`src/rtl/alu_cond_stage.sv`:
```
// alu_cond_stage
//   EX/MEM stage sitting right behind the ALU. Holds the NZV status register,
//   evaluates 4-bit ARM-style condition codes against it, and registers the
//   pipeline word with register/memory writes gated by the condition result.
//   Also counts instructions that were annulled by a failed condition.
//
// Ports
//   clk, rst_n                   clock (rising edge), async active-low reset
//   in_valid                     ALU slot holds a real instruction
//   alu_result, alu_z/n/v        ALU result and flags
//   cond, set_flags              condition code, S bit
//   in_rd, in_reg_write,
//   in_mem_write                 destination and write enables
//   stall, flush                 hazard-unit controls (flush wins)
//   out_valid, out_result,
//   out_rd, out_reg_write,
//   out_mem_write                registered EX/MEM word
//   flags_nzv                    status register {N,Z,V}
//   cond_pass                    combinational condition result
//   annul_count                  count of condition-failed instructions
module alu_cond_stage #(
    parameter int N  = 32,
    parameter int RW = 4,
    parameter int CW = 16
) (
    input  logic          clk,
    input  logic          rst_n,
    input  logic          in_valid,
    input  logic [N-1:0]  alu_result,
    input  logic          alu_z,
    input  logic          alu_n,
    input  logic          alu_v,
    input  logic [3:0]    cond,
    input  logic          set_flags,
    input  logic [RW-1:0] in_rd,
    input  logic          in_reg_write,
    input  logic          in_mem_write,
    input  logic          stall,
    input  logic          flush,
    output logic          out_valid,
    output logic [N-1:0]  out_result,
    output logic [RW-1:0] out_rd,
    output logic          out_reg_write,
    output logic          out_mem_write,
    output logic [2:0]    flags_nzv,
    output logic          cond_pass,
    output logic [CW-1:0] annul_count
);

    logic f_n, f_z, f_v;
    logic accept, live, slot_ok;

    assign {f_n, f_z, f_v} = flags_nzv;

    // Conditions look only at the registered flags; carry-based codes
    // (no carry from the ALU) and the reserved 1111 never pass.
    always_comb begin
        cond_pass = 1'b0;
        case (cond)
            4'b0000: cond_pass = f_z;
            4'b0001: cond_pass = !f_z;
            4'b0100: cond_pass = f_n;
            4'b0101: cond_pass = !f_n;
            4'b0110: cond_pass = f_v;
            4'b0111: cond_pass = !f_v;
            4'b1010: cond_pass = (f_n == f_v);
            4'b1011: cond_pass = (f_n != f_v);
            4'b1100: cond_pass = !f_z && (f_n == f_v);
            4'b1101: cond_pass = f_z || (f_n != f_v);
            4'b1110: cond_pass = 1'b1;
            default: cond_pass = 1'b0;
        endcase
    end

    // flush overrides stall: a flushed slot always advances as a bubble
    assign accept  = !stall || flush;
    assign slot_ok = in_valid && !flush;
    assign live    = slot_ok && cond_pass;

    always_ff @(posedge clk or negedge rst_n) begin
        if (!rst_n) begin
            out_valid     <= 1'b0;
            out_result    <= '0;
            out_rd        <= '0;
            out_reg_write <= 1'b0;
            out_mem_write <= 1'b0;
            flags_nzv     <= 3'b000;
            annul_count   <= '0;
        end else if (accept) begin
            out_valid     <= slot_ok;
            out_result    <= alu_result;
            out_rd        <= in_rd;
            out_reg_write <= in_reg_write && live;
            out_mem_write <= in_mem_write && live;
            // flags and outputs load on the same edge, so the next
            // instruction already evaluates against this one's flags
            if (live && set_flags)
                flags_nzv <= {alu_n, alu_z, alu_v};
            if (slot_ok && !cond_pass)
                annul_count <= annul_count + CW'(1);
        end
    end

endmodule
```
`config.mk`:
```
export PLATFORM = asap7
export DESIGN_NAME = alu_cond_stage
export DESIGN_NICKNAME = d
export VERILOG_FILES = /design/src/rtl/alu_cond_stage.sv
export SDC_FILE = /design/constraint.sdc
export NUM_CORES = 1
export LEC_CHECK = 0
export ABC_AREA = 1
export BUFFER_PORTS_ARGS = -buffer_cell BUFx2_ASAP7_75t_R
export CORE_UTILIZATION = 55
export CORNER = BC
export CTS_BUF_LIST = BUFx4_ASAP7_75t_R
export DETAILED_ROUTE_END_ITERATION = 7
export PLACE_DENSITY_LB_ADDON = 0.1
export SKIP_CTS_REPAIR_TIMING = 1
export SYNTH_ARGS = -nofsm -noshare
export SYNTH_HDL_FRONTEND = slang
export SYNTH_SLANG_ARGS = --single-unit
```
`constraint.sdc`:
```
# times in ps, capacitances in fF
create_clock -name clk -period 520 [get_ports clk]
set_clock_uncertainty 10 [all_clocks]
set_input_delay 0 -clock clk [delete_from_list [all_inputs] [get_ports clk]]
set_output_delay 0 -clock clk [all_outputs]
set_load 2 [all_outputs]
```
# After elaboration in Yosys (flattened, before gate mapping)
# Cells that the tools add are included.
classes:
  n_mux: 1
  reduce_logical: 18
  eq_ne: 12
  add_sub_neg: 1
ops:
  columns: ["cell", "count"]
  rows:
  - ["4-bit equality test (second input constant)", 5]
  - ["16-bit by 1-bit adder with 16-bit output (second input constant)", 1]
  - ["4-bit by 3-bit equality test with 1-bit output (second input constant)", 4]
  - ["1-bit one-hot mux with 11 select lines", 1]
  - ["1-bit logical AND", 7]
  - ["1-bit zero test", 6]
  - ["4-bit by 1-bit equality test with 1-bit output (second input constant)", 1]
  - ["4-bit zero test", 1]
  - ["2-bit AND reduction", 2]
  - ["1-bit logical OR", 2]
  - ["1-bit equality test", 1]
  - ["1-bit inequality test", 1]
totals:
  register_bits: 58
  word_cells: 39
  input_bits: 51
  out_inout_bits: 59

# Longest topological paths before layout
# Gate-level depths: netlist (run 1).
logic_depth:
  ltp_word: 6
  mapped_depth: 12
  ltp_nobuf: 10

# Worst setup path after synthesis (run 1)
# No wires, ideal clock.
synth_path:
  path_kind: "reg2reg"
  startpoint: "reg flags_nzv[2]"
  endpoint: "reg annul_count[9]"
  setup_ps: 15.0
  n_path_buf: 2
  path_stages_with_launch: 11
  arrival_time_ps: 186.0
  path_slack_ps: 309.0
  required_time_ps: 495.0
  synth_period_minus_slack_ps: 211.0
  path_cell_list: "DFFASRHQNx1 BUFx6f XNOR2x1 NAND2x2 NAND2x2 NAND2x2 NOR2x2 NAND2x2 BUFx12f OAI21x1 NAND2x2"
synth_between:
  elab_chain_len: 6
  elab_cells_between_ends: 9
  classes_between: "eq/ne (2); mux (1); reduce/logical (6)"
synth_rtl:
  columns: ["item", "line_no", "rtl"]
  rows:
  - ["start: declaration", "45", "output logic [2:0] flags_nzv,"]
  - ["start signal: assignment", "98", "flags_nzv <= {alu_n, alu_z, alu_v};"]
  - ["1-bit inequality test or 1-bit equality test (tied branches)", null, null]
  - ["1-bit logical OR or 1-bit logical AND (tied branches)", "69, 68", null]
  - ["1-bit one-hot mux with 11 select lines (*)", "59", "case (cond)"]
  - ["net cond_pass", "46", "output logic cond_pass,"]
  - ["1-bit zero test (*)", "99", "if (slot_ok && !cond_pass)"]
  - ["1-bit logical AND (*)", "99", null]
  - ["2-bit AND reduction (no line) (*)", null, null]
  - ["end signal: assignment", "100", "annul_count <= annul_count + CW'(1);"]
  - ["end: declaration", "47", "output logic [CW-1:0] annul_count"]
# Mark *: on every way through the listed nets, which the timed path passes. The rest lies on a longest branch.
# A chain may end at the register's enable or synchronous reset.

# Final worst setup path (run 1)
layout_path:
  startpoint: "reg flags_nzv[2]"
  endpoint: "out cond_pass"
layout_between:
  elab_chain_len: 3
  elab_cells_between_ends: 6
  classes_between: "eq/ne (2); mux (1); reduce/logical (3)"
layout_rtl:
  columns: ["item", "line_no"]
  rows:
  - ["1-bit inequality test or 1-bit equality test (tied branches)", null]
  - ["1-bit logical OR or 1-bit logical AND (tied branches)", "69, 68"]
  - ["1-bit one-hot mux with 11 select lines (*)", "59"]
  - ["end: declaration", "46"]
# Mark *: on every way between the ends. The rest lies on a longest branch, timed or not.

==> impl_results.md, run 1 <==
* Tot GR Track Use at 9.009%
* Reg2Reg Launch Point: flags_nzv[2]$_DFFE_PN0P_
* Mapped Area at about 53 um^2
* Register-to-Register Path Depth at 7
* CTS max path bufs at 2
* Skew-Pair Late Insertion Delay at roughly 46 ps
* Via Count at 4337
* Critical Path AT at around 260 ps
* Max-Slew Margin vs Limit at about a third
* Core Util, Final at about four fifths
* Final Setup Violations at 0
* Cells along the critical path: XOR2x1 > NOR2x1 > OAI21x1 > NAND2x2 > INVx3 > NAND2x2 > BUFx2
* Worst hold path type: primary input to flip-flop
* Max FO, Critical Path at 17
* Max Freq at roughly 3700 MHz
* CP most frequent cell: NAND2x2
* Violated checks: hold timing
* GP Congestion at 0.5489
* Hold wc startpoint: in_valid
* Clk pwr share at between 20 and 25%
* Hold depth at 3
* Critical path endpoint category: output pin
* Ant diodes at 0
* Flop pwr share at 34.1%
* Vias/cell at approximately 5.8
* M4 wire length at 138 um
* Yosys warnings at 1
* Gate power share at between 40% and 50%
* Non-Filler Instances at between 700 and 800
* Initial Util at a little under three fifths
* FILL cells at approximately 450
* Critical Path Max Stage Delay at 64 ps
* Post-Syn Instances at between 300 and 400
* R2R Path End: annul_count[0]$_DFFE_PN0P_
* Reg clk slew, reported paths at 15 ps
* PwrDens at 6634 nW/um^2
* First-pass GRT wire length at 1617 um
* Largest net degree at the start of global routing at about 60
* Crit path buffers/inverters at 2
* Row count at 36
* Leak at roughly 38 nW
* Area post-placement at around 64 um^2
* Slack of the worst reg-to-reg path at 262 ps
* Gr ovfl total at 0
* M2 wire length at roughly 380 um
* Internal power at between 0.2 and 0.3 mW
* Startpoint types: flip-flop
* Dpl cells at slightly above 600
* Unrepaired setup endpoints after global routing: false
* Final ANT Viol Nets at 0
* Netlist cell types at 26
* Final Hold Viols at a little under 100
* CTS Root Cell: BUFx4
* Initial DRC Count at a little under 90
* CORE AREA at 95.00 um^2
* Final worst-path cycle share at approximately half
* Drt drc at 0
* Post-Route WL at 1193 um
* Avg WL per Cell at 1.591 um
* Synth-to-layout area growth at 39.99%
* Worst vdd rail ir drop at 2101 uV
* Number of clock sinks at between 50 and 60
* Post-detail-place hpwl at about 740 um
* Chip Width at around 12 um
* Sw Share at about two fifths
* CTS buffer count at 9
* Min cycle time layout at about 270 ps
* Finished layout cell area at approximately 74 um^2
* Die height at around 12 um
* WP data required at between 500 and 600 ps
* Final slew viol count at 0
* H-tree depth at 3
* Sequential area share after synthesis at around 41%
* Drt pass-1 iters at 3
* Layout cell share with drive strength beyond 1 at about 47%
* Max-cap violations at 0
* PortBufs at 109
* Die area at 139.7 um^2
* Hold path endpoint: out_valid$_DFFE_PN0P_
* Final net count at ~730
* Run status: finished with violations
* Syn_area_per_cell at 0.1367 um^2
* Crit path max-delay cell type: DFFASRHQNx1
* Kind of critical path: flip-flop to output pin
* IO Pins at 110
* Post-Route Setup TNS at 0 ps
* Tightest Pin Transition at approximately 220 ps
* Final hold slack at -28.20 ps
* CTS tree: built
* Sw power at between 0.2 and 0.25 mW
* Seq cells post-synth at 58
* Vias in the first global route at between 3000 and 4000
* Top Family by Delay on Critical Path: simple AND/OR/NAND/NOR gates
* Tot Pwr at between 0.4 and 0.5 mW
* M3 wire length at between 600 and 700 um
==> cell usage after synthesis <==
master	count	share of area (%)
BUFx2	13	1.8
INVx3	2	0.27
BUFx6f	3	0.82
AND2x4	2	0.55
NAND3x1	8	2.4
AO21x1	37	6.1
AND3x1	39	6.4
INVx2	12	1.3
NAND2x1	43	7.1
AND2x2	2	0.33
NOR3x1	3	0.91
DFFASRHQNx1	58	41
OAI21x1	24	5.3
TIEHIx1	1	0.082
BUFx12f	2	0.99
INVx1	64	5.3
NAND2x2	29	8.0
AOI21x1	3	0.66
XOR2x2	13	3.9
OR3x1	1	0.16
XNOR2x1	1	0.33
XOR2x1	1	0.33
NOR2x1	19	3.1
BUFx3	1	0.16
NOR3x2	1	0.55
NOR2x2	6	1.6
==> state kept, by name (all words and copies together), names as in the netlist <==
register / count
out_result: 32
annul_count: 16
out_rd: 4
flags_nzv: 3
out_mem_write: 1
out_reg_write: 1
out_valid: 1
==> power by group through the flow <==
stage / combinational [mW] / sequential (mW) / clock [mW]
global route: 0.223 / 0.169 / 0.117
floorplan: 0.164 / 0.162 / 0
detailed placement: 0.183 / 0.171 / 0
finish: 0.213 / 0.168 / 0.112
global placement: 0.182 / 0.170 / 0
CTS: 0.183 / 0.167 / 0.112
==> cells by family after synthesis <==
kind of cell              Yosys count  share of synthesized area (%)
AOI/OAI and AO/OA                  64                          12.04
xor gates and xnor gates           15                          4.590
buffers and inverters              97                          10.64
DFF                                58                          41.45
other                               1                        0.08246
and+or+nand+nor                   153                          31.20
==> per-stage QoR <==
step / hold WS, ps / setup WS [ps]
2_1_floorplan: -26.90 / 309.0
3_3_place_gp: 4.641 / 229.3
3_5_place_dp: 4.810 / 227.8
4_1_cts: -45.47 / 253.7
5_1_grt: -30.38 / 245.1
6_report: -28.20 / 252.2
==> tightest hold or removal path: stages <==
cell and delay (ps):
BUFx2 11, AND3x1 14, AO21x1 13
==> per-layer routing <==
layer / GRT usage [%] / share of wire (%)
M4: 4.420 / 12
M2: 18.91 / 31
M7: 0 / 0
M5: 4.337 / 5.9
M3: 17.12 / 51
M6: 0 / 0
==> worst max-delay path by stage <==
stage | startpoint | to | slack (ps) | depth (start not counted)
finish | flags_nzv[2]$_DFFE_PN0P_ | cond_pass | 252 | 7
floorplan | flags_nzv[2]$_DFFE_PN0P_ | annul_count[9]$_DFFE_PN0P_ | 309 | 10
CTS | flags_nzv[2]$_DFFE_PN0P_ | cond_pass | 254 | 7
detailed placement | flush | annul_count[0]$_DFFE_PN0P_ | 228 | 6
global route | flags_nzv[2]$_DFFE_PN0P_ | cond_pass | 245 | 7
global placement | flush | annul_count[0]$_DFFE_PN0P_ | 229 | 6
==> cell usage in the layout, fill, tap and decap left out <==
master and n:
BUFx2 237, INVx1 64, DFFASRHQNx1 58, TIEHIx1 58, NAND2x1 43, AND3x1 39
AO21x1 37, NAND2x2 29, OAI21x1 24, NOR2x1 19, INVx2 15, XOR2x2 13
BUFx4 9, NAND3x1 8, NOR2x2 6, INVx3 4, AOI21x1 3, NOR3x1 3
AND2x4 2, AND2x2 2, XOR2x1 1, XNOR2x1 1, OR3x1 1, NOR3x2 1
INVx5 1
==> layout make-up <==
class | instances | area [um^2] | area share [%]
multi-input combinational | 232 | 25.37 | 34.16
sequential | 58 | 21.99 | 29.61
timing repair buffer | 237 | 17.28 | 23.27
inverter | 78 | 3.645 | 4.909
tie | 58 | 2.537 | 3.416
tap | 72 | 2.100 | 2.827
clock buffer | 9 | 0.9185 | 1.237
clock inverter | 6 | 0.4228 | 0.5694
Power figures use the tool's default switching activity.
==> inputs of run 2 (changes only) <==
Clock period 520 ps to 264 ps, I/O delays scaled along.
==> run 2 against run 1 <==
The flow still finishes with violations (hold timing). Count of clock-buffer cells in the layout is the same. Register-to-register slack lost 250 ps. Final cell count grew 2.0%. Sequential power grew 95%. Wire length grew 2.0%. Combinational power grew 120%. Critical path depth grew 3. Die area is the same. Clock power grew 98%. Largest cell class unchanged. Largest power group unchanged. Highest routed layer unchanged.
==> impl_results.md, run 2 (synthesized netlist as in run 1, its figures left out) <==
* Drt pass-1 iters at 4 (was 3)
* Final worst-path cycle share at between 90% and 100%
* Flop pwr share at 32.4% (was 34.1%)
* M2 GRT Util at 18.83% (was 18.91%)
* Vias in the first global route at 3723 (was 3657)
* Min cycle time layout at approximately 250 ps
* Gate power share at 45.6% (was 43.2%)
* Clk pwr share at 22.0% (was 22.7%)
* Gr ovfl total at 0 (unchanged)
* Ant diodes at 0 (unchanged)
* Final slew viol count at 0 (unchanged)
* Sw Share at 41.32% (was 41.86%)
* Post-detail-place hpwl at 770.9 um (was 744.8 um)
* IO Pins at 110 (unchanged)
* First-pass GRT wire length at 1650 um (was 1617 um)
* Die height at 11.82 um (unchanged)
* Reg clk slew, reported paths at 15 ps (about the same)
* Largest register FFs at 32 (unchanged)
* Run status: finished with violations (unchanged)
* Row count at 36 (unchanged)
* Die area at 139.7 um^2 (unchanged)
* CTS buffer count at 9 (unchanged)
* Final ANT Viol Nets at 0 (unchanged)
* Tot Pwr at 1.011 mW (was 0.4926 mW)
* Dpl cells at 612 (was 607)
* Final Setup Violations at 0 (unchanged)
* CTS tree: built (unchanged)
* Max-Slew Margin vs Limit at 34.66% (was 32.08%)
* Worst hold path type: primary input to flip-flop (unchanged)
* Top Registers: out_result: 32 flops, annul_count: 16 flops, out_rd: 4 flops (unchanged)
* Startpoint types: flip-flop (unchanged)
* CTS Root Cell: BUFx4 (unchanged)
* Chip Width at 11.82 um (unchanged)
* Final hold slack at -28.06 ps (was -28.20 ps)
* Most flops, register: out_result (unchanged)
* Via Count at 4479 (was 4337)
* CTS max path bufs at 2 (unchanged)
* Finished layout cell area at 75.63 um^2 (was 74.26 um^2)
* Internal power at 0.5934 mW (was 0.2863 mW)
* Largest net degree at the start of global routing at 59 (unchanged)
* Drt drc at 0 (unchanged)
* Layout cell share with drive strength beyond 1 at 48.20% (was 47.05%)
* CORE AREA at 95.00 um^2 (unchanged)
* Max Freq at 4049 MHz
* GR M4 Demand/Resource at 4.943% (was 4.420%)
* Non-Filler Instances at 765 (was 750)
* Kind of critical path: flip-flop to flip-flop (was flip-flop to output pin)
* Number of clock sinks at 58 (unchanged)
* Violated checks: hold timing (unchanged)
* Initial DRC Count at 68 (was 89)
* WP data required at 286 ps (was 510 ps)
* Tightest Pin Transition at 209.1 ps (was 217.4 ps)
* Synth-to-layout area growth at 42.58% (was 39.99%)
* H-tree depth at 3 (unchanged)
* Leak at 38.96 nW (was 37.75 nW)
* Critical Path AT at 269 ps (was 258 ps)
* GP Congestion at 0.5616 (was 0.5489)
* Final Hold Viols at 98 (unchanged)
* Sw power at 0.4178 mW (was 0.2062 mW)
* Skew-Pair Late Insertion Delay at 45 ps (was 46 ps)
* Most frequent cells in the layout: 237 x BUFx2, 64 x INVx1, 58 x DFFASRHQNx1, 58 x TIEHIx1, 43 x NAND2x1 (unchanged)
* Avg WL per Cell at 1.591 um (about the same)
* M3 global-route usage at 17.77% (was 17.12%)
* Gr busiest metal: M2 (unchanged)
* Area post-placement at 64.08 um^2 (was 63.58 um^2)
* PortBufs at 109 (unchanged)
* Vias/cell at 5.855 (was 5.783)
* Max-cap violations at 0 (unchanged)
* FILL cells at 434 (was 449)
* PwrDens at 13370 nW/um^2 (was 6634 nW/um^2)
* Post-Route WL at 1217 um (was 1193 um)
* Tot GR Track Use at 9.207% (was 9.009%)
* Initial Util at 55.83% (unchanged)
* Worst vdd rail ir drop at 5146 uV (was 2101 uV)
* Final net count at 740 (was 725)
* Critical path endpoint category: flip-flop (was output pin)
* Most common cell after layout, fill and taps aside: BUFx2 (unchanged)
* Unrepaired setup endpoints after global routing: false (unchanged)
* Max FO, Critical Path at 9 (was 17)
[run 2: critical path, stage by stage, from the launching register on]
cell and delay [ps]:
DFFASRHQNx1 63, XNOR2x1 31, NAND2x2 16, NAND2x2 9, NAND2x2 11, NOR2x2 12
NAND2x2 19, BUFx3 24, NAND2x1 13, OAI21x1 10, BUFx2 14
[run 2: power groups by stage]
stage | logic [mW] | registers (mW) | clock network (mW)
after floorplan | 0.322 | 0.319 | 0
after global placement | 0.363 | 0.335 | 0
after detailed placement | 0.365 | 0.336 | 0
after CTS | 0.366 | 0.330 | 0.221
after global routing | 0.479 | 0.330 | 0.232
final | 0.461 | 0.328 | 0.222
[run 2: area by class of cell]
cell class | instances | area [um^2] | area share (%)
clock inverters | 6 | 0.4228 | 0.5591
well taps | 72 | 2.100 | 2.776
clock buffers | 9 | 0.9185 | 1.215
flip-flops and latches | 58 | 21.99 | 29.07
tie cells | 58 | 2.537 | 3.355
multi-input cells | 232 | 25.37 | 33.55
repair buffers | 252 | 18.65 | 24.66
inverters | 78 | 3.645 | 4.820
[run 2: worst paths after layout]
check,endpoint,cells after the start,slack [ps],startpoint
min reg2reg,out_valid$_DFFE_PN0P_,2,41,out_valid$_DFFE_PN0P_
max reg2reg,out_reg_write$_DFFE_PN0P_,10,17,flags_nzv[0]$_DFFE_PN0P_
min in group asynchronous,annul_count[9]$_DFFE_PN0P_,1,-26,rst_n
min,out_valid$_DFFE_PN0P_,3,-28,in_valid
max in group asynchronous,flags_nzv[2]$_DFFE_PN0P_,1,222,rst_n
max,out_reg_write$_DFFE_PN0P_,10,17,flags_nzv[0]$_DFFE_PN0P_
[run 2: routing by layer]
metal / wire length, um / vias up
M6: 0 / 0
M1: - / 1724
M5: 66 / 0
M2: 394 / 2379
M4: 132 / 76
M7: 0 / -
M3: 624 / 300
[run 2: metrics by stage]
stage / utilization [%] / setup slack, ps / hold slack, ps / TNS [ps]
CTS: 68.86 / -1.374 / -45.49 / -1.374
global route: 79.60 / 9.285 / -29.46 / 0
detailed placement: 67.45 / 27.90 / 4.846 / 0
global placement: 67.45 / 32.77 / 4.556 / 0
floorplan: - / 52.99 / -26.90 / 0
finish: 79.60 / 17.04 / -28.06 / 0
==> inputs of run 3 (changes only) <==
Settings changed: CORE_UTILIZATION 55 to 50, SLEW_MARGIN set to 30.
Clock period 264 ps to 220 ps, I/O delays scaled along.
==> run 3 against run 2 <==
The flow finishes with violations (hold timing, setup timing). First-iteration DRC count rose by 26%. Clock power increased by 23%. Combinational power is 36% higher. Sequential share of layout area shrank 0.65 points. Final area grew 2.3%. Register-to-register slack worse by 25 ps. Utilization is 4.1 points lower. Final cell count grew 2.2%. Critical path depth is 2 lower. Critical path type is now flip-flop to output pin. Largest power group unchanged.
==> impl_results.md, run 3 (synthesized netlist as in run 1, its figures left out) <==
* Violated checks: hold timing, setup timing (was hold timing)
* Leak at 40.48 nW (was 38.96 nW)
* CTS buffer count at 9 (unchanged)
* Max-cap violations at 0 (unchanged)
* FILL cells at 506 (was 434)
* Avg WL per Cell at 1.563 um (was 1.591 um)
* Top Registers: out_result: 32 flops, annul_count: 16 flops, out_rd: 4 flops (unchanged)
* CTS tree: built (unchanged)
* Skew-Pair Late Insertion Delay at 45 ps (about the same)
* H-tree depth at 3 (unchanged)
* Largest net degree at the start of global routing at 59 (unchanged)
* Final slew viol count at 0 (unchanged)
* Gr ovfl total at 0 (unchanged)
* Die height at 12.30 um (was 11.82 um)
* Run status: finished with violations (unchanged)
* Reg2Reg Launch Point: flags_nzv[0]$_DFFE_PN0P_ (unchanged)
* Via Count at 4516 (was 4479)
* Area post-placement at 64.90 um^2 (was 64.08 um^2)
* IO Pins at 110 (unchanged)
* Ant diodes at 0 (unchanged)
* Final Hold Viols at 51 (was 98)
* Die area at 151.3 um^2 (was 139.7 um^2)
* Hold path endpoint: flags_nzv[1]$_DFFE_PN0P_ (was out_valid$_DFFE_PN0P_)
* Initial DRC Count at 86 (was 68)
* Finished layout cell area at 77.36 um^2 (was 75.63 um^2)
* Unrepaired setup endpoints after global routing: true (was false)
* Most flops, register: out_result (unchanged)
* Startpoint types: flip-flop (unchanged)
* Tot Pwr at 1.279 mW (was 1.011 mW)
* PwrDens at 16540 nW/um^2 (was 13370 nW/um^2)
* Critical Path AT at 219 ps (was 269 ps)
* Hold depth at 5 (was 3)
* Vias/cell at 5.775 (was 5.855)
* Post-Route Setup TNS at -88.44 ps (was 0 ps)
* First-pass GRT wire length at 1684 um (was 1650 um)
* R2R Path End: annul_count[3]$_DFFE_PN0P_ (was out_reg_write$_DFFE_PN0P_)
* Layout cell share with drive strength beyond 1 at 49.72% (was 48.20%)
* GP Congestion at 0.5398 (was 0.5616)
* Largest register FFs at 32 (unchanged)
* Worst hold path type: primary input to flip-flop (unchanged)
* Final ANT Viol Nets at 0 (unchanged)
* Tightest Pin Transition at 190.5 ps (was 209.1 ps)
* Min cycle time layout at approximately 230 ps
* CTS max path bufs at 2 (unchanged)
* Max Freq at about 4400 MHz
* Tot GR Track Use at 8.722% (was 9.207%)
* Drt pass-1 iters at 3 (was 4)
* Initial Util at 51.75% (was 55.83%)
* Max FO, Critical Path at 6 (was 9)
* Max-Slew Margin vs Limit at 40.48% (was 34.66%)
* Post-Route WL at 1222 um (was 1217 um)
* WP data required at 210 ps (was 286 ps)
* Critical path endpoint category: output pin (was flip-flop)
* Hold wc startpoint: alu_z (was in_valid)
* PortBufs at 109 (unchanged)
* Final net count at 754 (was 740)
* Final worst slack at -8.502 ps (was 17.04 ps)
* CTS Root Cell: BUFx4 (unchanged)
* Final hold slack at -19.33 ps (was -28.06 ps)
* Slack of the worst reg-to-reg path at -8 ps (was 17 ps)
* Row count at 37 (was 36)
* Worst vdd rail ir drop at 7023 uV (was 5146 uV)
* Dpl cells at 622 (was 612)
* Final Setup Violations at 18 (was 0)
* Drt drc at 0 (unchanged)
* Most frequent cells in the layout: 239 x BUFx2, 64 x INVx1, 58 x DFFASRHQNx1, 58 x TIEHIx1, 40 x NAND2x1 (was 237 x BUFx2, 64 x INVx1, 58 x DFFASRHQNx1, 58 x TIEHIx1, 43 x NAND2x1)
* Vias in the first global route at 3766 (was 3723)
* Non-Filler Instances at 782 (was 765)
* Most common cell after layout, fill and taps aside: BUFx2 (unchanged)
* Reg clk slew, reported paths at 16 ps (was 15 ps)
* Kind of critical path: flip-flop to output pin (was flip-flop to flip-flop)
* Post-detail-place hpwl at 792.4 um (was 770.9 um)
* Final worst-path cycle share at 103.9%
* Chip Width at 12.30 um (was 11.82 um)
* Register-to-Register Path Depth at 10 (unchanged)
* Number of clock sinks at 58 (unchanged)
* CORE AREA at 102.5 um^2 (was 95.00 um^2)
* Synth-to-layout area growth at 45.85% (was 42.58%)
[run 3: where the power goes]
group / leakage (nW) / internal [mW] / switching [mW]
Combinational: 33.0 / 0.303 / 0.322
Clock: 1.00 / 0.126 / 0.147
Sequential: 6.48 / 0.348 / 0.0336
Total: 40.5 / 0.777 / 0.503
[run 3: through the flow]
step           utilization [%]  hold slack, ps  setup WS, ps
2_1_floorplan                -          -26.90         8.990
3_3_place_gp             63.31           4.611         11.26
3_5_place_dp             63.31           4.820         7.496
4_1_cts                  64.69          -45.45        -22.82
5_1_grt                  75.48          -20.33        -16.88
6_report                 75.48          -19.33        -8.502
[run 3: worst max-delay path: stages, from the launching register on]
cell and delay (ps):
DFFASRHQNx1 54, XNOR2x1 29, NAND2x2 17, NAND2x2 9, NAND2x2 9, NOR2x2 10
NAND2x2 13, BUFx6f 15, BUFx6f 12
[run 3: per-layer routing]
| metal | wire, um | part of all wire [%] | track usage, % |
|---|---|---|---|
| M7 | 0 | 0 | 0 |
| M6 | 0 | 0 | 0 |
| M5 | 52 | 4.3 | 4.426 |
| M4 | 128 | 10 | 4.493 |
| M3 | 642 | 53 | 16.33 |
| M2 | 399 | 33 | 18.03 |
[run 3: how the worst max path moves through the flow]
stage                                  start                          end  slack (ps)  depth (start not counted)
finish              flags_nzv[0]$_DFFE_PN0P_                    cond_pass          -9                          8
global placement    flags_nzv[2]$_DFFE_PN0P_  annul_count[12]$_DFFE_PN0P_          11                         10
floorplan           flags_nzv[2]$_DFFE_PN0P_   annul_count[9]$_DFFE_PN0P_           9                         10
global route        flags_nzv[2]$_DFFE_PN0P_                    cond_pass         -17                          8
CTS                 flags_nzv[2]$_DFFE_PN0P_                    cond_pass         -23                          9
detailed placement  flags_nzv[2]$_DFFE_PN0P_  annul_count[13]$_DFFE_PN0P_           7                          9
[run 3: final cells by class]
type	instances	area (um^2)	area share, %
flip-flops and latches	58	21.99	28.42
tie cells	58	2.537	3.279
repair buffers	266	20.08	25.95
clock buffers	11	1.123	1.451
multi-input cells	232	25.54	33.02
clock inverters	5	0.2916	0.3769
inverters	78	3.645	4.712
well taps	74	2.158	2.789
